[src/rtl/fetch_controller.sv]
// Instruction fetch sequencer: PC, one-entry output register, redirects,
// and a stop on a delivered ECALL or on a misaligned redirect.
module fetch_controller #(
    parameter logic [63:0] RESET_PC   = 64'h0,
    parameter logic [31:0] ECALL_WORD = 32'h00000073,
    parameter int          CNT_W      = 32
) (
    input  logic             clk,
    input  logic             reset,
    output logic [63:0]      imem_addr,
    input  logic [31:0]      imem_instr,
    output logic             out_valid,
    input  logic             out_ready,
    output logic [31:0]      out_instr,
    output logic [63:0]      out_pc,
    input  logic             redirect_valid,
    input  logic [63:0]      redirect_pc,
    output logic             halted,
    output logic             err,
    output logic [CNT_W-1:0] fetch_count
);

    typedef enum logic [1:0] {
        RUN,
        DRAIN,
        HALT,
        ERR
    } state_t;

    state_t      state;
    logic [63:0] pc;
    logic        fire;
    logic        load;
    logic        is_ecall;
    logic        aligned;

    localparam logic [CNT_W-1:0] CNT_ONE = {{(CNT_W-1){1'b0}}, 1'b1};

    // Combinational fetch address and handshake qualifiers
    always_comb begin
        imem_addr = pc;
        fire      = out_valid & out_ready;
        load      = ~out_valid | out_ready;
        is_ecall  = (imem_instr == ECALL_WORD);
        aligned   = (redirect_pc[1:0] == 2'b00);
    end

    // Fetch FSM with registered outputs and saturating delivery counter
    always_ff @(posedge clk or posedge reset) begin
        if (reset) begin
            state       <= RUN;
            pc          <= RESET_PC;
            out_valid   <= 1'b0;
            out_instr   <= '0;
            out_pc      <= '0;
            halted      <= 1'b0;
            err         <= 1'b0;
            fetch_count <= '0;
        end else begin
            if (fire && (fetch_count != '1)) begin
                fetch_count <= fetch_count + CNT_ONE;
            end
            case (state)
                RUN, DRAIN: begin
                    if (redirect_valid) begin
                        out_valid <= 1'b0;
                        if (aligned) begin
                            pc    <= redirect_pc;
                            state <= RUN;
                        end else begin
                            err   <= 1'b1;
                            state <= ERR;
                        end
                    end else if (state == RUN) begin
                        if (load) begin
                            out_instr <= imem_instr;
                            out_pc    <= pc;
                            out_valid <= 1'b1;
                            if (is_ecall) begin
                                state <= DRAIN;
                            end else begin
                                pc <= pc + 64'd4;
                            end
                        end
                    end else if (fire) begin
                        out_valid <= 1'b0;
                        halted    <= 1'b1;
                        state     <= HALT;
                    end
                end
                default: begin
                    out_valid <= 1'b0;
                end
            endcase
        end
    end

endmodule
[config.mk]
export PLATFORM = ihp-sg13g2
export DESIGN_NAME = fetch_controller
export DESIGN_NICKNAME = d
export VERILOG_FILES = /design/src/rtl/fetch_controller.sv
export SDC_FILE = /design/constraint.sdc
export NUM_CORES = 1
export LEC_CHECK = 0
export BUFFER_PORTS_ARGS = -buffer_cell sg13g2_buf_2
export CORE_MARGIN = 22
export CORE_UTILIZATION = 45
export CTS_CLUSTER_SIZE = 6
export DETAILED_ROUTE_END_ITERATION = 16
export PLACE_DENSITY_LB_ADDON = 0.3
export REMOVE_ABC_BUFFERS = 1
export SLEW_MARGIN = 15
export SYNTH_ARGS = -nofsm -noshare
export SYNTH_HDL_FRONTEND = slang
export SYNTH_SLANG_ARGS = --single-unit
[constraint.sdc]
create_clock -name clk -period 4.98 [get_ports clk]
set_input_delay 0.996 -clock clk [delete_from_list [all_inputs] [get_ports clk]]
set_output_delay 0.996 -clock clk [all_outputs]
set_load 0.005 [all_outputs]
[ihp-sg13g2_excerpts/config.mk]
# Some lines of ihp-sg13g2/config.mk
# A value set with ?= is a default, which the design's own settings replace.
export DONT_USE_CELLS += \
sg13g2_lgcp_1 \
sg13g2_sighold \
sg13g2_slgcp_1 \
sg13g2_dfrbp_2
export IO_PLACER_V ?= Metal2
export IO_PLACER_H ?= Metal3
export MIN_ROUTING_LAYER    ?= Metal2
export MAX_ROUTING_LAYER    ?= Metal5
[ihp-sg13g2_excerpts/tech.lef]
# Some lines of ihp-sg13g2/lef/sg13g2_tech.lef
LAYER Metal2
  TYPE ROUTING ;
  DIRECTION VERTICAL ;
  PITCH 0.48 ;
  WIDTH 0.20 ;
END Metal2
LAYER Metal3
  TYPE ROUTING ;
  DIRECTION HORIZONTAL ;
  PITCH 0.42 ;
  WIDTH 0.20 ;
END Metal3
LAYER Metal4
  TYPE ROUTING ;
  DIRECTION VERTICAL ;
  PITCH 0.48 ;
  WIDTH 0.20 ;
END Metal4
LAYER Metal5
  TYPE ROUTING ;
  DIRECTION HORIZONTAL ;
  PITCH 0.42 ;
  WIDTH 0.20 ;
END Metal5
# Some lines of ihp-sg13g2/lef/sg13g2_stdcell.lef
SITE CoreSite
  CLASS CORE ;
  SIZE 0.48 BY 3.78 ;
END CoreSite
[ihp-sg13g2_excerpts/setRC.tcl]
# Some lines of ihp-sg13g2/setRC.tcl
# Resistance in kohm and capacitance in pF, per um of wire. Final timing uses extracted values instead.
set_layer_rc -layer Metal2 -resistance 2.53519E-03 -capacitance 1.69121E-04
set_layer_rc -layer Metal3 -resistance 1.54329E-03 -capacitance 1.82832E-04
set_layer_rc -layer Metal4 -resistance 6.31424E-04 -capacitance 1.66454E-04
set_layer_rc -layer Metal5 -resistance 6.84051E-04 -capacitance 8.57431E-05
set_wire_rc -signal -resistance 2.07259E-03 -capacitance 1.73072E-04
set_wire_rc -clock -resistance 2.48603E-03 -capacitance 1.44812E-04
[ihp-sg13g2_excerpts/cells.lib]
/* Parts of the Liberty data used for synthesis and timing (excerpt, values as in the source). It
   holds, for a selection of cell families, the type with the most total area after synthesis of run
   1. It also covers part of the worst setup path after layout of run 1. Some of that path's arcs
   have their delay table, with only the index points near the path's slews and loads. Of an arc's
   conditions, only those that set its delay on the path are kept. Other cells, attributes and
   tables are omitted. */
/* ihp-sg13g2/lib/sg13g2_stdcell_typ_1p20V_25C.lib */
library (sg13g2_stdcell_typ_1p20V_25C) {
  delay_model : table_lookup;
  capacitive_load_unit (1,pf);
  leakage_power_unit : "1pW";
  time_unit : "1ns";
  voltage_unit : "1V";
  nom_temperature : 25;
  nom_voltage : 1.2;
  operating_conditions (sg13g2_stdcell_typ_1p20V_25C) {
    process : 1;
    temperature : 25;
    voltage : 1.2;
  }
  lu_table_template (TIMING_DELAY_7x7ds1) {
    variable_1 : input_net_transition;
    variable_2 : total_output_net_capacitance;
  }
  cell (sg13g2_a221oi_1) {
    area : 14.5152;
    pin (Y) {
      direction : "output";
      function : "!((A1*A2)+(B1*B2)+C1)";
      max_capacitance : 0.3;
      timing () {
        related_pin : "A1";
        timing_sense : negative_unate;
        timing_type : combinational;
        when : "(A2 * B1 * !B2 * !C1)";
        cell_rise (TIMING_DELAY_7x7ds1) {
          index_1 ("0.0966, 0.174");
          index_2 ("0.001, 0.0234");
          values ( \
            "0.135137, 0.3378", \
            "0.154811, 0.360753" \
          );
        }
      }
    }
    pin (A1) {
      direction : "input";
      capacitance : 0.00296655;
    }
    pin (A2) {
      direction : "input";
      capacitance : 0.00300247;
    }
    pin (B1) {
      direction : "input";
      capacitance : 0.00292453;
    }
    pin (B2) {
      direction : "input";
      capacitance : 0.00302059;
    }
    pin (C1) {
      direction : "input";
      capacitance : 0.0028559;
    }
  }
  cell (sg13g2_buf_2) {
    area : 9.072;
    pin (X) {
      direction : "output";
      function : "A";
      max_capacitance : 0.6;
      timing () {
        related_pin : "A";
        timing_sense : positive_unate;
        timing_type : combinational;
        cell_fall (TIMING_DELAY_7x7ds1) {
          index_1 ("0.0186, 0.0966");
          index_2 ("0.001, 0.0468, 0.078");
          values ( \
            "0.0610477, 0.122568, 0.157706", \
            "0.0973287, 0.160149, 0.195372" \
          );
        }
      }
    }
    pin (A) {
      direction : "input";
      capacitance : 0.00261926;
    }
  }
  cell (sg13g2_dfrbpq_1) {
    area : 48.9888;
    cell_leakage_power : 510.516;
    pin (Q) {
      direction : "output";
      function : "IQ";
      max_capacitance : 0.3;
    }
    pin (CLK) {
      direction : "input";
      capacitance : 0.00276968;
    }
    pin (D) {
      direction : "input";
      capacitance : 0.00141962;
    }
    pin (RESET_B) {
      direction : "input";
      capacitance : 0.00508666;
    }
    ff (IQ,IQN) {
      clear : "RESET_B'";
      clocked_on : "CLK";
      next_state : "D";
    }
  }
  cell (sg13g2_mux2_1) {
    area : 18.144;
    cell_leakage_power : 246.339;
    pin (X) {
      direction : "output";
      function : "(!S*A0)+(S*A1)";
      max_capacitance : 0.3;
    }
    pin (A0) {
      direction : "input";
      capacitance : 0.00278055;
    }
    pin (A1) {
      direction : "input";
      capacitance : 0.00288461;
    }
    pin (S) {
      direction : "input";
      capacitance : 0.00505031;
    }
  }
  cell (sg13g2_nand4_1) {
    area : 10.8864;
    pin (Y) {
      direction : "output";
      function : "!(A*B*C*D)";
      max_capacitance : 0.3;
      timing () {
        related_pin : "D";
        timing_sense : negative_unate;
        timing_type : combinational;
        cell_fall (TIMING_DELAY_7x7ds1) {
          index_1 ("0.0966, 0.174, 0.3294, 0.6408");
          index_2 ("0.001, 0.0234");
          values ( \
            "0.108794, 0.289985", \
            "0.1265, 0.313436", \
            "0.15249, 0.354015", \
            "0.187634, 0.422377" \
          );
        }
      }
    }
    pin (A) {
      direction : "input";
      capacitance : 0.00287103;
    }
    pin (B) {
      direction : "input";
      capacitance : 0.00301034;
    }
    pin (C) {
      direction : "input";
      capacitance : 0.00302907;
    }
    pin (D) {
      direction : "input";
      capacitance : 0.00299934;
    }
  }
  cell (sg13g2_nor4_1) {
    area : 10.8864;
    pin (Y) {
      direction : "output";
      function : "!(A+B+C+D)";
      max_capacitance : 0.3;
      timing () {
        related_pin : "A";
        timing_sense : negative_unate;
        timing_type : combinational;
        cell_rise (TIMING_DELAY_7x7ds1) {
          index_1 ("0.0186, 0.0966, 0.174, 0.3294");
          index_2 ("0.001, 0.0234, 0.039");
          values ( \
            "0.11587, 0.382602, 0.56597", \
            "0.141161, 0.408673, 0.592505", \
            "0.158012, 0.427982, 0.612178", \
            "0.18102, 0.462158, 0.646941" \
          );
        }
      }
    }
    pin (A) {
      direction : "input";
      capacitance : 0.00298675;
    }
    pin (B) {
      direction : "input";
      capacitance : 0.003003;
    }
    pin (C) {
      direction : "input";
      capacitance : 0.00297233;
    }
    pin (D) {
      direction : "input";
      capacitance : 0.00283259;
    }
  }
  cell (sg13g2_o21ai_1) {
    area : 9.072;
    cell_leakage_power : 126.64;
    pin (Y) {
      direction : "output";
      function : "!((A1+A2)*B1)";
      max_capacitance : 0.3;
      timing () {
        related_pin : "A1";
        timing_sense : negative_unate;
        timing_type : combinational;
        cell_fall (TIMING_DELAY_7x7ds1) {
          index_1 ("0.3294, 0.6408");
          index_2 ("0.0234, 0.039");
          values ( \
            "0.254549, 0.329951", \
            "0.328458, 0.419869" \
          );
        }
      }
    }
    pin (A1) {
      direction : "input";
      capacitance : 0.00337155;
    }
    pin (A2) {
      direction : "input";
      capacitance : 0.0033406;
    }
    pin (B1) {
      direction : "input";
      capacitance : 0.00320963;
    }
  }
}
-- Use of the excerpt's cells after synthesis of run 1
- instances and area (library cell ; number ; area (µm²)):
    dfrbpq_1 ; 197 ; 9650.8
    mux2_1 ; 99 ; 1796.3
    o21ai_1 ; 59 ; 535.2
    nand4_1 ; 37 ; 402.8
    nor4_1 ; 27 ; 293.9
    a221oi_1 ; 13 ; 188.7
    buf_2 ; 12 ; 108.9
    types not in the excerpt (26) ; 512 ; 4934.2
    all cells ; 956 ; 17910.8

-- Cell delays on the worst setup path of the routed design of run 1
Extracted parasitics: loads include the wires, and delays are computed at the effective capacitance, not at the whole load.
- path kind: input to register
- input arrival: 0.9960 ns
- arcs (library cell ; pins ; edge in and out ; wire delay to the input (ns) ; input transition (ns) ; fanout ; load capacitance (pF) ; cell delay (ns)):
    buf_2 ; A -> X ; fall -> fall ; 0.0000 ; 0.0001 ; 2 ; 0.0083 ; 0.0622
    nor4_1 ; A -> Y ; fall -> rise ; 0.0000 ; 0.0249 ; 1 ; 0.0096 ; 0.2203
    nand4_1 ; D -> Y ; rise -> fall ; 0.0002 ; 0.2121 ; 2 ; 0.0120 ; 0.2267
    nor4_1 ; A -> Y ; fall -> rise ; 0.0002 ; 0.1725 ; 3 ; 0.0250 ; 0.4461
    o21ai_1 ; A1 -> Y ; rise -> fall ; 0.0009 ; 0.4588 ; 6 ; 0.0366 ; 0.3539
    buf_1 ; A -> X ; fall -> fall ; 0.0005 ; 0.2765 ; 8 ; 0.0455 ; 0.2325
    buf_1 ; A -> X ; fall -> fall ; 0.0016 ; 0.1472 ; 8 ; 0.0366 ; 0.1852
    a221oi_1 ; A1 -> Y ; fall -> rise ; 0.0006 ; 0.1194 ; 1 ; 0.0042 ; 0.1697
- arrival time: 2.8966 ns
- data required time: 5.2203 ns
- slack: 2.3237 ns

==> summary.txt, run 1 <==
# Taps -> 0
area growth from synthesis to layout -> 22.2%
Detailed Route WL -> 44200 µm
Max VDD drop -> 0.00466 V
synthesized flop and latch total -> 197
CP Capture Type -> register
Worst-Margin Slew -> 0.459 ns
Via density -> 6.37
count leader, synth -> dfrbpq_1
grt peak-use layer -> Metal2
Crit Path Max Fanout -> 8
CTS H-tree depth -> 5
Worst path depth -> 8
register area -> 9650 µm²
worst hold slack -> 0.279 ns
Die Y-Extent -> 244 µm
Max Clock Skew -> 0.0264 ns
mapped cell area -> 17900 µm²
Via Count -> 8338
GR Util Metal4 -> 0.0372%
Max Slew Vio Count -> 0
CTS tree -> built
Die ar. -> 59300 µm²
TNS Setup -> 0 ns
Setup Viol. Count Final -> 0
fmax -> 0.376 GHz
Die X -> 244 µm
cell total after placement -> 1255
max-fanout violation count -> 1
startpoint types -> input pin
Hold Violations, Final -> 0
Distinct cells, synth -> 33
RSZ-0062 raised after global routing -> false
post-synthesis sequential area ratio -> 53.9%
TritonCTS buffer count -> 49
layout cell share with drive strength beyond 1 -> 26.8%
grt Metal2 use -> 21.6%
Max Root-Sink Buffers -> 3
GRT overflow -> 0
slowest stage cell, crit path -> nor4_1
CP top delay family -> simple AND/OR/NAND/NOR gates
post-synth top area cell -> dfrbpq_1
Ys Warns -> 1
slew margin rel. -> 81.7%
I/O pin total -> 295
number of placement rows -> 52
Pleak -> 1220 nW
crit share post-route -> 53.3%
Port Buffers -> 294
Clk Latency, worst-skew pair -> 0.39 ns
vias in the first global route -> 8770
max_cap viols -> 0
CP Buf/Inv Count -> 3
core area -> 39200 µm²
global placement routability congestion -> 0.596
Initial Util -> 45.7%
Synth Flop Type -> dfrbpq_1
Area contributors post-synth -> dfrbpq_1, mux2_1, o21ai_1
syn avg cell area -> 18.7 µm²
Clk Tree Root Cell -> buf_8
worst path cell trace -> buf_2 > nor4_1 > nand4_1 > nor4_1 > o21ai_1 > buf_1 > buf_1 > a221oi_1
Pre-antenna DRT Iters -> 4
post-cts sizing count -> 0
DR iter-0 viols -> 404
HPWL after detailed placement -> 35300 µm
worst path required time -> 5.22 ns
antenna diode count -> 0
Critical Setup Path Class -> in -> reg
wire per inst -> 33.8 µm
Worst R2R Path Depth -> 6
post-CTS setup buffers -> 0
status -> complete, but fails checks
Largest stage delay, worst path -> 0.45 ns
worst setup path start -> imem_instr[17]
Multi-input gate area -> 7160 µm²
crit path to -> imem_addr[16]
failing checks -> max-fanout violations
fill count -> 2113
Hold Path Class -> reg -> reg
total DRC errors in the routed layout -> 0
Reg clk slew, reported paths -> 0.03 ns
pwr dens -> 182 nW/µm²
Tmin final -> 2.66 ns
Cell Count, Final, Fillers Out -> 1309
r2r setup slk -> 2.88 ns
most frequent cells after synthesis -> dfrbpq_1, mux2_1, nor2_1
Final ANT Viol Nets -> 0
initial antenna violation count -> 0
Overall Global Routing Usage -> 9.64%
hold buffers post-CTS -> 0
Arrival @ worst endpoint -> 2.90 ns
RR Endpoint -> imem_addr[58]
first-pass GRT wire length -> 65100 µm
number of clock sinks -> 197
Critical R2R Launch -> imem_addr[3]
Syn Inst Count -> 956
area share of the leading cell type in the synthesized netlist -> 53.9%
largest net degree at the start of global routing -> 17
Global Route Metal3 Usage -> 17.3%
Layout Nets -> 1406
## worst min-delay path: cells and delay by family (launching register included)
kind | cells | cell delay (ns)
DFF | 1 | 0.17
buffers and inverters | 1 | 0.03
AOI/OAI and AO/OA | 1 | 0.04
## power by group
part,internal (W),total (W),switching [W]
Sequential,0.00225,0.00231,0.0000544
Combinational,0.000126,0.000244,0.000117
Clock,0.000957,0.00144,0.000485
Total,0.00333,0.00399,0.000657
## worst min-delay path by stage
| stage | startpoint | to | slack (ns) | depth (start not counted) |
|---|---|---|---|---|
| after floorplan | err | err | 0.27 | 2 |
| after global placement | err | err | 0.28 | 2 |
| after detailed placement | err | err | 0.27 | 2 |
| after CTS | err | err | 0.29 | 2 |
| after global routing | state[0] | out_valid | 0.28 | 2 |
| final | err | err | 0.28 | 2 |
## metrics by stage
| stage | worst slack, ns | cell area (µm²) | power, W | util, % |
|---|---|---|---|---|
| CTS | 2.29 | 21900 | 0.00401 | 55.9 |
| floorplan | 0.318 | 17000 | 0.00242 | - |
| global route | 2.17 | 21900 | 0.00411 | 55.9 |
| global placement | 2.01 | 20400 | 0.00256 | 52.0 |
| finish | 2.32 | 21900 | 0.00399 | 55.9 |
| detailed placement | 1.94 | 20400 | 0.00257 | 52.0 |
## layout make-up
| class | instances | share of cell area [%] |
|---|---|---|
| timing repair buffer | 389 | 15.3 |
| sequential | 197 | 44.1 |
| multi-input combinational | 635 | 32.7 |
| inverter | 34 | 0.854 |
| clock buffer | 49 | 6.87 |
| clock inverter | 5 | 0.124 |
## cell families (layout without fill, tap and decap cells)
| group | count (synthesis) | in the layout | share of synthesized area (%) |
|---|---|---|---|
| XOR/XNOR | 31 | 31 | 2.51 |
| buffers and inverters | 124 | 477 | 6.16 |
| AO/OA/AOI/OAI | 150 | 150 | 8.64 |
| flip-flops | 197 | 197 | 53.9 |
| AND/OR/NAND/NOR | 355 | 355 | 18.8 |
| multiplexers | 99 | 99 | 10.0 |
## metal layers
| metal | wire (µm) | vias to the layer above |
|---|---|---|
| Metal1 | - | 4260 |
| Metal2 | 21000 | 3922 |
| Metal3 | 22400 | 151 |
| Metal4 | 682 | 5 |
| Metal5 | 36 | - |
## sequential cells by signal (all words and copies together), names as in the netlist
register	count
fetch_count	32
out_pc	64
imem_addr	64
out_valid	1
err	1
state	2
halted	1
out_instr	32
## layout by cell type, fill, tap and decap left out, types with 2 or more instances in the layout
master	instances
buf_2	294
dfrbpq_1	197
mux2_1	99
buf_1	95
nor2_1	71
o21ai_1	59
nand3_1	48
nand2_1	43
inv_1	38
nand4_1	37
nor3_1	34
a21oi_1	33
buf_8	33
nor4_1	27
a22oi_1	26
xnor2_1	24
a21o_1	19
and2_1	17
and4_1	16
buf_16	16
a221oi_1	13
nand2b_1	12
or2_1	12
and3_1	12
nor2b_1	11
or4_1	7
xor2_1	7
nor4_2	4
nor2_2	2
Power figures use the tool's default switching activity.
==> run 2, diff against run 1 <==
==> constraint.sdc (replaced) <==
create_clock -name clk -period 2.2 [get_ports clk]
set_input_delay 0.44 -clock clk [delete_from_list [all_inputs] [get_ports clk]]
set_output_delay 0.44 -clock clk [all_outputs]
set_load 0.005 [all_outputs]
==> run 2 against run 1 <==
  * The flow still finishes with violations (max-fanout violations)
  * Die area is the same
  * Setup slack lost 2.0 ns
  * Critical endpoint is now imem_addr[62]
  * Largest cell class unchanged
  * Highest routed layer is now Metal4
  * Critical path type is now reg -> reg
  * Final cell count grew 2.9%
  * Utilization grew 1.1 points
  * Combinational power grew 130%
  * Via count grew 1.1%
  * Register-to-register slack lost 2.6 ns
  * First-iteration DRC count grew 10%
==> summary.txt, run 2 (same netlist as run 1, synthesis figures left out) <==
Die X -> 244 µm (unchanged)
antenna diode count -> 0 (unchanged)
wire per inst -> 33.5 µm (was 33.8 µm)
Metal3 WL -> 22600 µm (was 22400 µm)
Post-Place Setup Slack -> 0.107 ns (was 1.94 ns)
largest net degree at the start of global routing -> 17 (unchanged)
Max VDD drop -> 0.00701 V (was 0.00466 V)
Worst R2R Path Depth -> 6 (unchanged)
global placement routability congestion -> 0.600 (was 0.596)
commonest non-fill, non-tap cell in the layout -> buf_2 (unchanged)
RR Endpoint -> imem_addr[62] (was imem_addr[58])
Critical R2R Launch -> imem_addr[32] (was imem_addr[3])
Detailed Route WL -> 45200 µm (was 44200 µm)
number of placement rows -> 52 (unchanged)
# Taps -> 0 (unchanged)
crit path to -> imem_addr[62] (was imem_addr[16])
most frequent cells in the layout -> buf_2, dfrbpq_1, buf_1, mux2_1, nor2_1 (was buf_2, dfrbpq_1, mux2_1, buf_1, nor2_1)
Final ANT Viol Nets -> 0 (unchanged)
area growth from synthesis to layout -> 24.6% (was 22.2%)
Arrival @ worst endpoint -> 2.14 ns (was 2.90 ns)
post-cts sizing count -> 0 (unchanged)
RSZ-0062 raised after global routing -> false (unchanged)
CP Capture Type -> register (unchanged)
status -> complete, but fails checks (unchanged)
Worst-Margin Slew -> 0.450 ns (was 0.459 ns)
Initial Util -> 45.7% (unchanged)
Port Buffers -> 294 (unchanged)
Clk Latency, worst-skew pair -> 0.38 ns (was 0.39 ns)
GRT overflow -> 0 (unchanged)
cell mode on critical path -> nand4_1
vias in the first global route -> 8922 (was 8770)
worst path required time -> 2.43 ns (was 5.22 ns)
Clk Tree Root Cell -> buf_8 (unchanged)
Hold Path Class -> in -> reg (was reg -> reg)
crit share post-route -> 86.6%
setup slack after layout -> 0.294 ns (was 2.32 ns)
Max Root-Sink Buffers -> 3 (unchanged)
hold path depth -> 3 (was 2)
Via Count -> 8428 (was 8338)
CTS tree -> built (unchanged)
post-CTS setup buffers -> 0 (unchanged)
layout cell share with drive strength beyond 1 -> 27.8% (was 26.8%)
worst path cell trace -> nand3_1 > nor4_2 > nand4_1 > nor2_2 > nand4_1 > a221oi_1 (was buf_2 > nor4_1 > nand4_1 > nor4_1 > o21ai_1 > buf_1 > buf_1 > a221oi_1)
max-fanout violation count -> 1 (unchanged)
startpoint types -> register (was input pin)
worst hold slack -> 0.242 ns (was 0.279 ns)
DR iter-0 viols -> 446 (was 404)
TritonCTS buffer count -> 49 (unchanged)
max_cap viols -> 0 (unchanged)
Highest Signal Layer -> Metal4 (was Metal5)
failing checks -> max-fanout violations (unchanged)
Tmin final -> 1.91 ns
HPWL after detailed placement -> 36300 µm (was 35300 µm)
initial antenna violation count -> 0 (unchanged)
total DRC errors in the routed layout -> 0 (unchanged)
Setup Viol. Count Final -> 0 (unchanged)
hold buffers post-CTS -> 0 (unchanged)
core area -> 39200 µm² (unchanged)
Util after Layout -> 57.0% (was 55.9%)
Metal2 WL -> 21600 µm (was 21000 µm)
Pre-antenna DRT Iters -> 4 (unchanged)
slowest stage cell, crit path -> nor4_2 (was nor4_1)
Metal4 WL post-DR -> 992 µm (was 682 µm)
Max Slew Vio Count -> 0 (unchanged)
first-pass GRT wire length -> 66100 µm (was 65100 µm)
Max Clock Skew -> 0.0231 ns (was 0.0264 ns)
TNS Setup -> 0 ns (unchanged)
r2r setup slk -> 0.29 ns (was 2.88 ns)
Die ar. -> 59300 µm² (unchanged)
Critical Setup Path Class -> reg -> reg (was in -> reg)
Die Y-Extent -> 244 µm (unchanged)
Total Power -> 0.00906 W (was 0.00399 W)
Hold Violations, Final -> 0 (unchanged)
Largest stage delay, worst path -> 0.34 ns (was 0.45 ns)
pwr dens -> 406 nW/µm² (was 182 nW/µm²)
Via density -> 6.26 (was 6.37)
CTS H-tree depth -> 5 (unchanged)
Crit Path Max Fanout -> 8 (unchanged)
Reg clk slew, reported paths -> 0.03 ns (about the same)
Layout Nets -> 1444 (was 1406)
fmax -> 0.525 GHz
fill count -> 2072 (was 2113)
worst setup path start -> imem_addr[32] (was imem_instr[17])
I/O pin total -> 295 (unchanged)
Pleak -> 1200 nW (was 1220 nW)
number of clock sinks -> 197 (unchanged)
Overall Global Routing Usage -> 9.78% (was 9.64%)
slew margin rel. -> 82.0% (was 81.7%)
run 2: changes by cell type in the layout (fill, tap and decap cells not counted):
| cell | change |
|---|---|
| buf_1 | +14 |
| buf_2 | +13 |
| buf_8 | +6 |
| buf_4 | +5 |
run 2: per-layer routing:
metal | track usage (%) | vias to the layer above
Metal1 | - | 4337
Metal2 | 22.2 | 3923
Metal3 | 17.4 | 168
Metal4 | 0 | 0
Metal5 | 0 | -
run 2: worst min-delay path by stage:
| stage | start | to | slack (ns) |
|---|---|---|---|
| 3_3_place_gp | err | err | 0.28 |
| 5_1_grt | redirect_pc[29] | imem_addr[29] | 0.18 |
| 4_1_cts | redirect_pc[29] | imem_addr[29] | 0.23 |
| 6_report | redirect_pc[29] | imem_addr[29] | 0.24 |
| 2_1_floorplan | err | err | 0.27 |
| 3_5_place_dp | fetch_count[20] | fetch_count[20] | 0.28 |
run 2: metrics by stage:
step | area (µm²) | std cells
final | 22300 | 1347
after global routing | 22300 | 1347
after CTS | 22300 | 1347
after detailed placement | 20800 | 1293
after global placement | 20800 | 1293
after floorplan | 17000 | 866
run 2: power by group:
| group | internal (W) | switching (W) | total, W |
|---|---|---|---|
| clock network | 0.00217 | 0.00111 | 0.00327 |
| registers | 0.00510 | 0.000123 | 0.00522 |
| logic | 0.000295 | 0.000269 | 0.000564 |
| total | 0.00756 | 0.00150 | 0.00906 |
run 2: cell type report:
type	count	area, µm²	area share, %
Clock buffer	49	1500	6.74
Clock inverter	5	27.2	0.122
Inverter	34	187	0.837
Multi-Input combinational cell	635	7160	32.1
Sequential cell	197	9650	43.2
Timing Repair Buffer	427	3790	17.0
run 2: worst max-delay path, delay by kind of cell, from the launching register on:
kind / cells / cell delay [ns]
AO/OA/AOI/OAI: 1 / 0.18
flip-flops: 1 / 0.27
AND/OR/NAND/NOR: 5 / 1.30
==> run 3, diff against run 2 <==
--- a/config.mk
+++ b/config.mk
@@ -8,6 +8,7 @@
 export BUFFER_PORTS_ARGS = -buffer_cell sg13g2_buf_2
 export CORE_MARGIN = 22
 export CORE_UTILIZATION = 45
+export CTS_BUF_LIST = sg13g2_buf_4 sg13g2_buf_8
 export CTS_CLUSTER_SIZE = 6
 export DETAILED_ROUTE_END_ITERATION = 16
 export PLACE_DENSITY_LB_ADDON = 0.3
==> run 3 against run 2 <==
  * The flow still finishes with violations (max-fanout violations)
  * Clock-buffer cell count unchanged
  * Sequential cell count unchanged
  * Register-to-register slack about the same
  * Via count down 0.44%
  * Non-clock buffer count unchanged
  * Clock skew down 0.015 ns
  * Critical endpoint unchanged
==> summary.txt, run 3 (same netlist as run 1, synthesis figures left out) <==
Worst-Margin Slew -> 0.448 ns (was 0.450 ns)
Largest stage delay, worst path -> 0.35 ns (was 0.34 ns)
startpoint types -> register (unchanged)
Pleak -> 1210 nW (was 1200 nW)
Final ANT Viol Nets -> 0 (unchanged)
hold buffers post-CTS -> 0 (unchanged)
failing checks -> max-fanout violations (unchanged)
slew margin rel. -> 82.1% (was 82.0%)
Die Y-Extent -> 244 µm (unchanged)
slowest stage cell, crit path -> nor4_2 (unchanged)
register area -> 9650 µm² (unchanged)
Tmin final -> 1.91 ns (about the same)
CP Capture Type -> register (unchanged)
most frequent cells in the layout -> buf_2, dfrbpq_1, buf_1, mux2_1, nor2_1 (unchanged)
largest net degree at the start of global routing -> 17 (unchanged)
Via density -> 6.23 (was 6.26)
Clk Tree Root Cell -> buf_8 (unchanged)
Reg clk slew, reported paths -> 0.03 ns (about the same)
Pre-antenna DRT Iters -> 4 (unchanged)
vias in the first global route -> 8915 (was 8922)
max-fanout violation count -> 1 (unchanged)
wire per inst -> 33.4 µm (was 33.5 µm)
initial antenna violation count -> 0 (unchanged)
post-CTS setup buffers -> 0 (unchanged)
Critical Setup Path Class -> reg -> reg (unchanged)
Multi-input gate area -> 7160 µm² (unchanged)
fmax -> 0.523 GHz (was 0.525 GHz)
first-pass GRT wire length -> 65800 µm (was 66100 µm)
Setup Viol. Count Final -> 0 (unchanged)
Arrival @ worst endpoint -> 2.07 ns (was 2.14 ns)
switching power -> 0.00140 W (was 0.00150 W)
RSZ-0062 raised after global routing -> false (unchanged)
worst path required time -> 2.36 ns (was 2.43 ns)
CTS tree -> built (unchanged)
worst path cell trace -> nand3_1 > nor4_2 > nand4_1 > nor2_2 > nand4_1 > a221oi_1 (unchanged)
Power Internal -> 0.00703 W (was 0.00756 W)
Hold Violations, Final -> 0 (unchanged)
Max Root-Sink Buffers -> 3 (unchanged)
Hold Path Class -> reg -> reg (was in -> reg)
Max Clock Skew -> 0.00806 ns (was 0.0231 ns)
crit share post-route -> 86.9% (was 86.6%)
Via Count -> 8391 (was 8428)
Max Slew Vio Count -> 0 (unchanged)
commonest non-fill, non-tap cell in the layout -> buf_2 (unchanged)
cell mode on critical path -> nand4_1 (unchanged)
TritonCTS buffer count -> 49 (unchanged)
CP Buf/Inv Count -> 0 (unchanged)
area growth from synthesis to layout -> 22.7% (was 24.6%)
Layout Nets -> 1444 (unchanged)
clock power share -> 31.4% (was 36.1%)
Max VDD drop -> 0.00550 V (was 0.00701 V)
max_cap viols -> 0 (unchanged)
Overall Global Routing Usage -> 9.73% (was 9.78%)
Logic pwr share -> 6.7% (was 6.2%)
final instance area -> 22000 µm² (was 22300 µm²)
pwr dens -> 384 nW/µm² (was 406 nW/µm²)
fill count -> 2099 (was 2072)
post-placement cell area -> 20800 µm² (unchanged)
core area -> 39200 µm² (unchanged)
Reg power frac -> 61.9% (was 57.6%)
post-cts sizing count -> 0 (unchanged)
status -> complete, but fails checks (unchanged)
total DRC errors in the routed layout -> 0 (unchanged)
I/O pin total -> 295 (unchanged)
Port Buffers -> 294 (unchanged)
layout cell share with drive strength beyond 1 -> 27.8% (unchanged)
global placement routability congestion -> 0.600 (unchanged)
HPWL after detailed placement -> 36300 µm (unchanged)
Die X -> 244 µm (unchanged)
Clk Latency, worst-skew pair -> 0.31 ns (was 0.38 ns)
# Taps -> 0 (unchanged)
GRT overflow -> 0 (unchanged)
Initial Util -> 45.7% (unchanged)
Detailed Route WL -> 44900 µm (was 45200 µm)
worst hold slack -> 0.290 ns (was 0.242 ns)
Die ar. -> 59300 µm² (unchanged)
antenna diode count -> 0 (unchanged)
CP top delay family -> simple AND/OR/NAND/NOR gates (unchanged)
Crit Path Max Fanout -> 8 (unchanged)
switch share -> 16.6% (was 16.5%)
number of placement rows -> 52 (unchanged)
DR iter-0 viols -> 468 (was 446)
number of clock sinks -> 197 (unchanged)
CTS H-tree depth -> 5 (unchanged)
==> run 3: changes by cell type in the layout (fill, tap and decap cells not counted) <==
| cell | before | now |
|---|---|---|
| buf_16 | 16 | 0 |
| buf_8 | 39 | 55 |
==> run 3: power groups by stage <==
| stage | combinational (W) | sequential (W) | clock (W) |
|---|---|---|---|
| after floorplan | 0.000196 | 0.00528 | 0 |
| after global routing | 0.000616 | 0.00524 | 0.00282 |
| final | 0.000563 | 0.00522 | 0.00265 |
| after detailed placement | 0.000568 | 0.00526 | 0 |
| after global placement | 0.000563 | 0.00525 | 0 |
| after CTS | 0.000570 | 0.00522 | 0.00269 |
==> run 3: final timing paths <==
check / start / to / slack [ns] / depth (start not counted)
hold reg to reg: halted / halted / 0.29 / 1
hold / removal: halted / halted / 0.29 / 1
min in group asynchronous: reset / out_pc[52] / 0.55 / 2
max in group asynchronous: reset / imem_addr[22] / 1.07 / 4
setup / recovery: imem_addr[32] / imem_addr[62] / 0.29 / 6
setup reg to reg: imem_addr[32] / imem_addr[62] / 0.29 / 6
==> run 3: cell type report <==
type / count / share of cell area (%)
Sequential cell: 197 / 43.9
Multi-Input combinational cell: 635 / 32.6
Timing Repair Buffer: 427 / 17.3
Clock buffer: 49 / 5.26
Inverter: 34 / 0.851
Clock inverter: 5 / 0.124
==> run 3: layer usage <==
| metal | global-route usage, % | wire [µm] | vias up |
|---|---|---|---|
| Metal5 | 0 | 2 | - |
| Metal4 | 0 | 923 | 2 |
| Metal3 | 17.3 | 22500 | 159 |
| Metal2 | 22.1 | 21500 | 3887 |
| Metal1 | - | - | 4343 |
==> run 3: metrics by stage <==
stage                     cells  power (W)  utilization (%)  worst slack, ns  TNS (ns)
after floorplan             866    0.00548                -            -1.91   -543.52
after global placement     1293    0.00582             53.1            0.145         0
after detailed placement   1293    0.00583             53.1            0.107         0
after CTS                  1347    0.00848             56.1            0.330         0
after global routing       1347    0.00868             56.1            0.132         0
final                      1347    0.00843             56.1            0.288         0
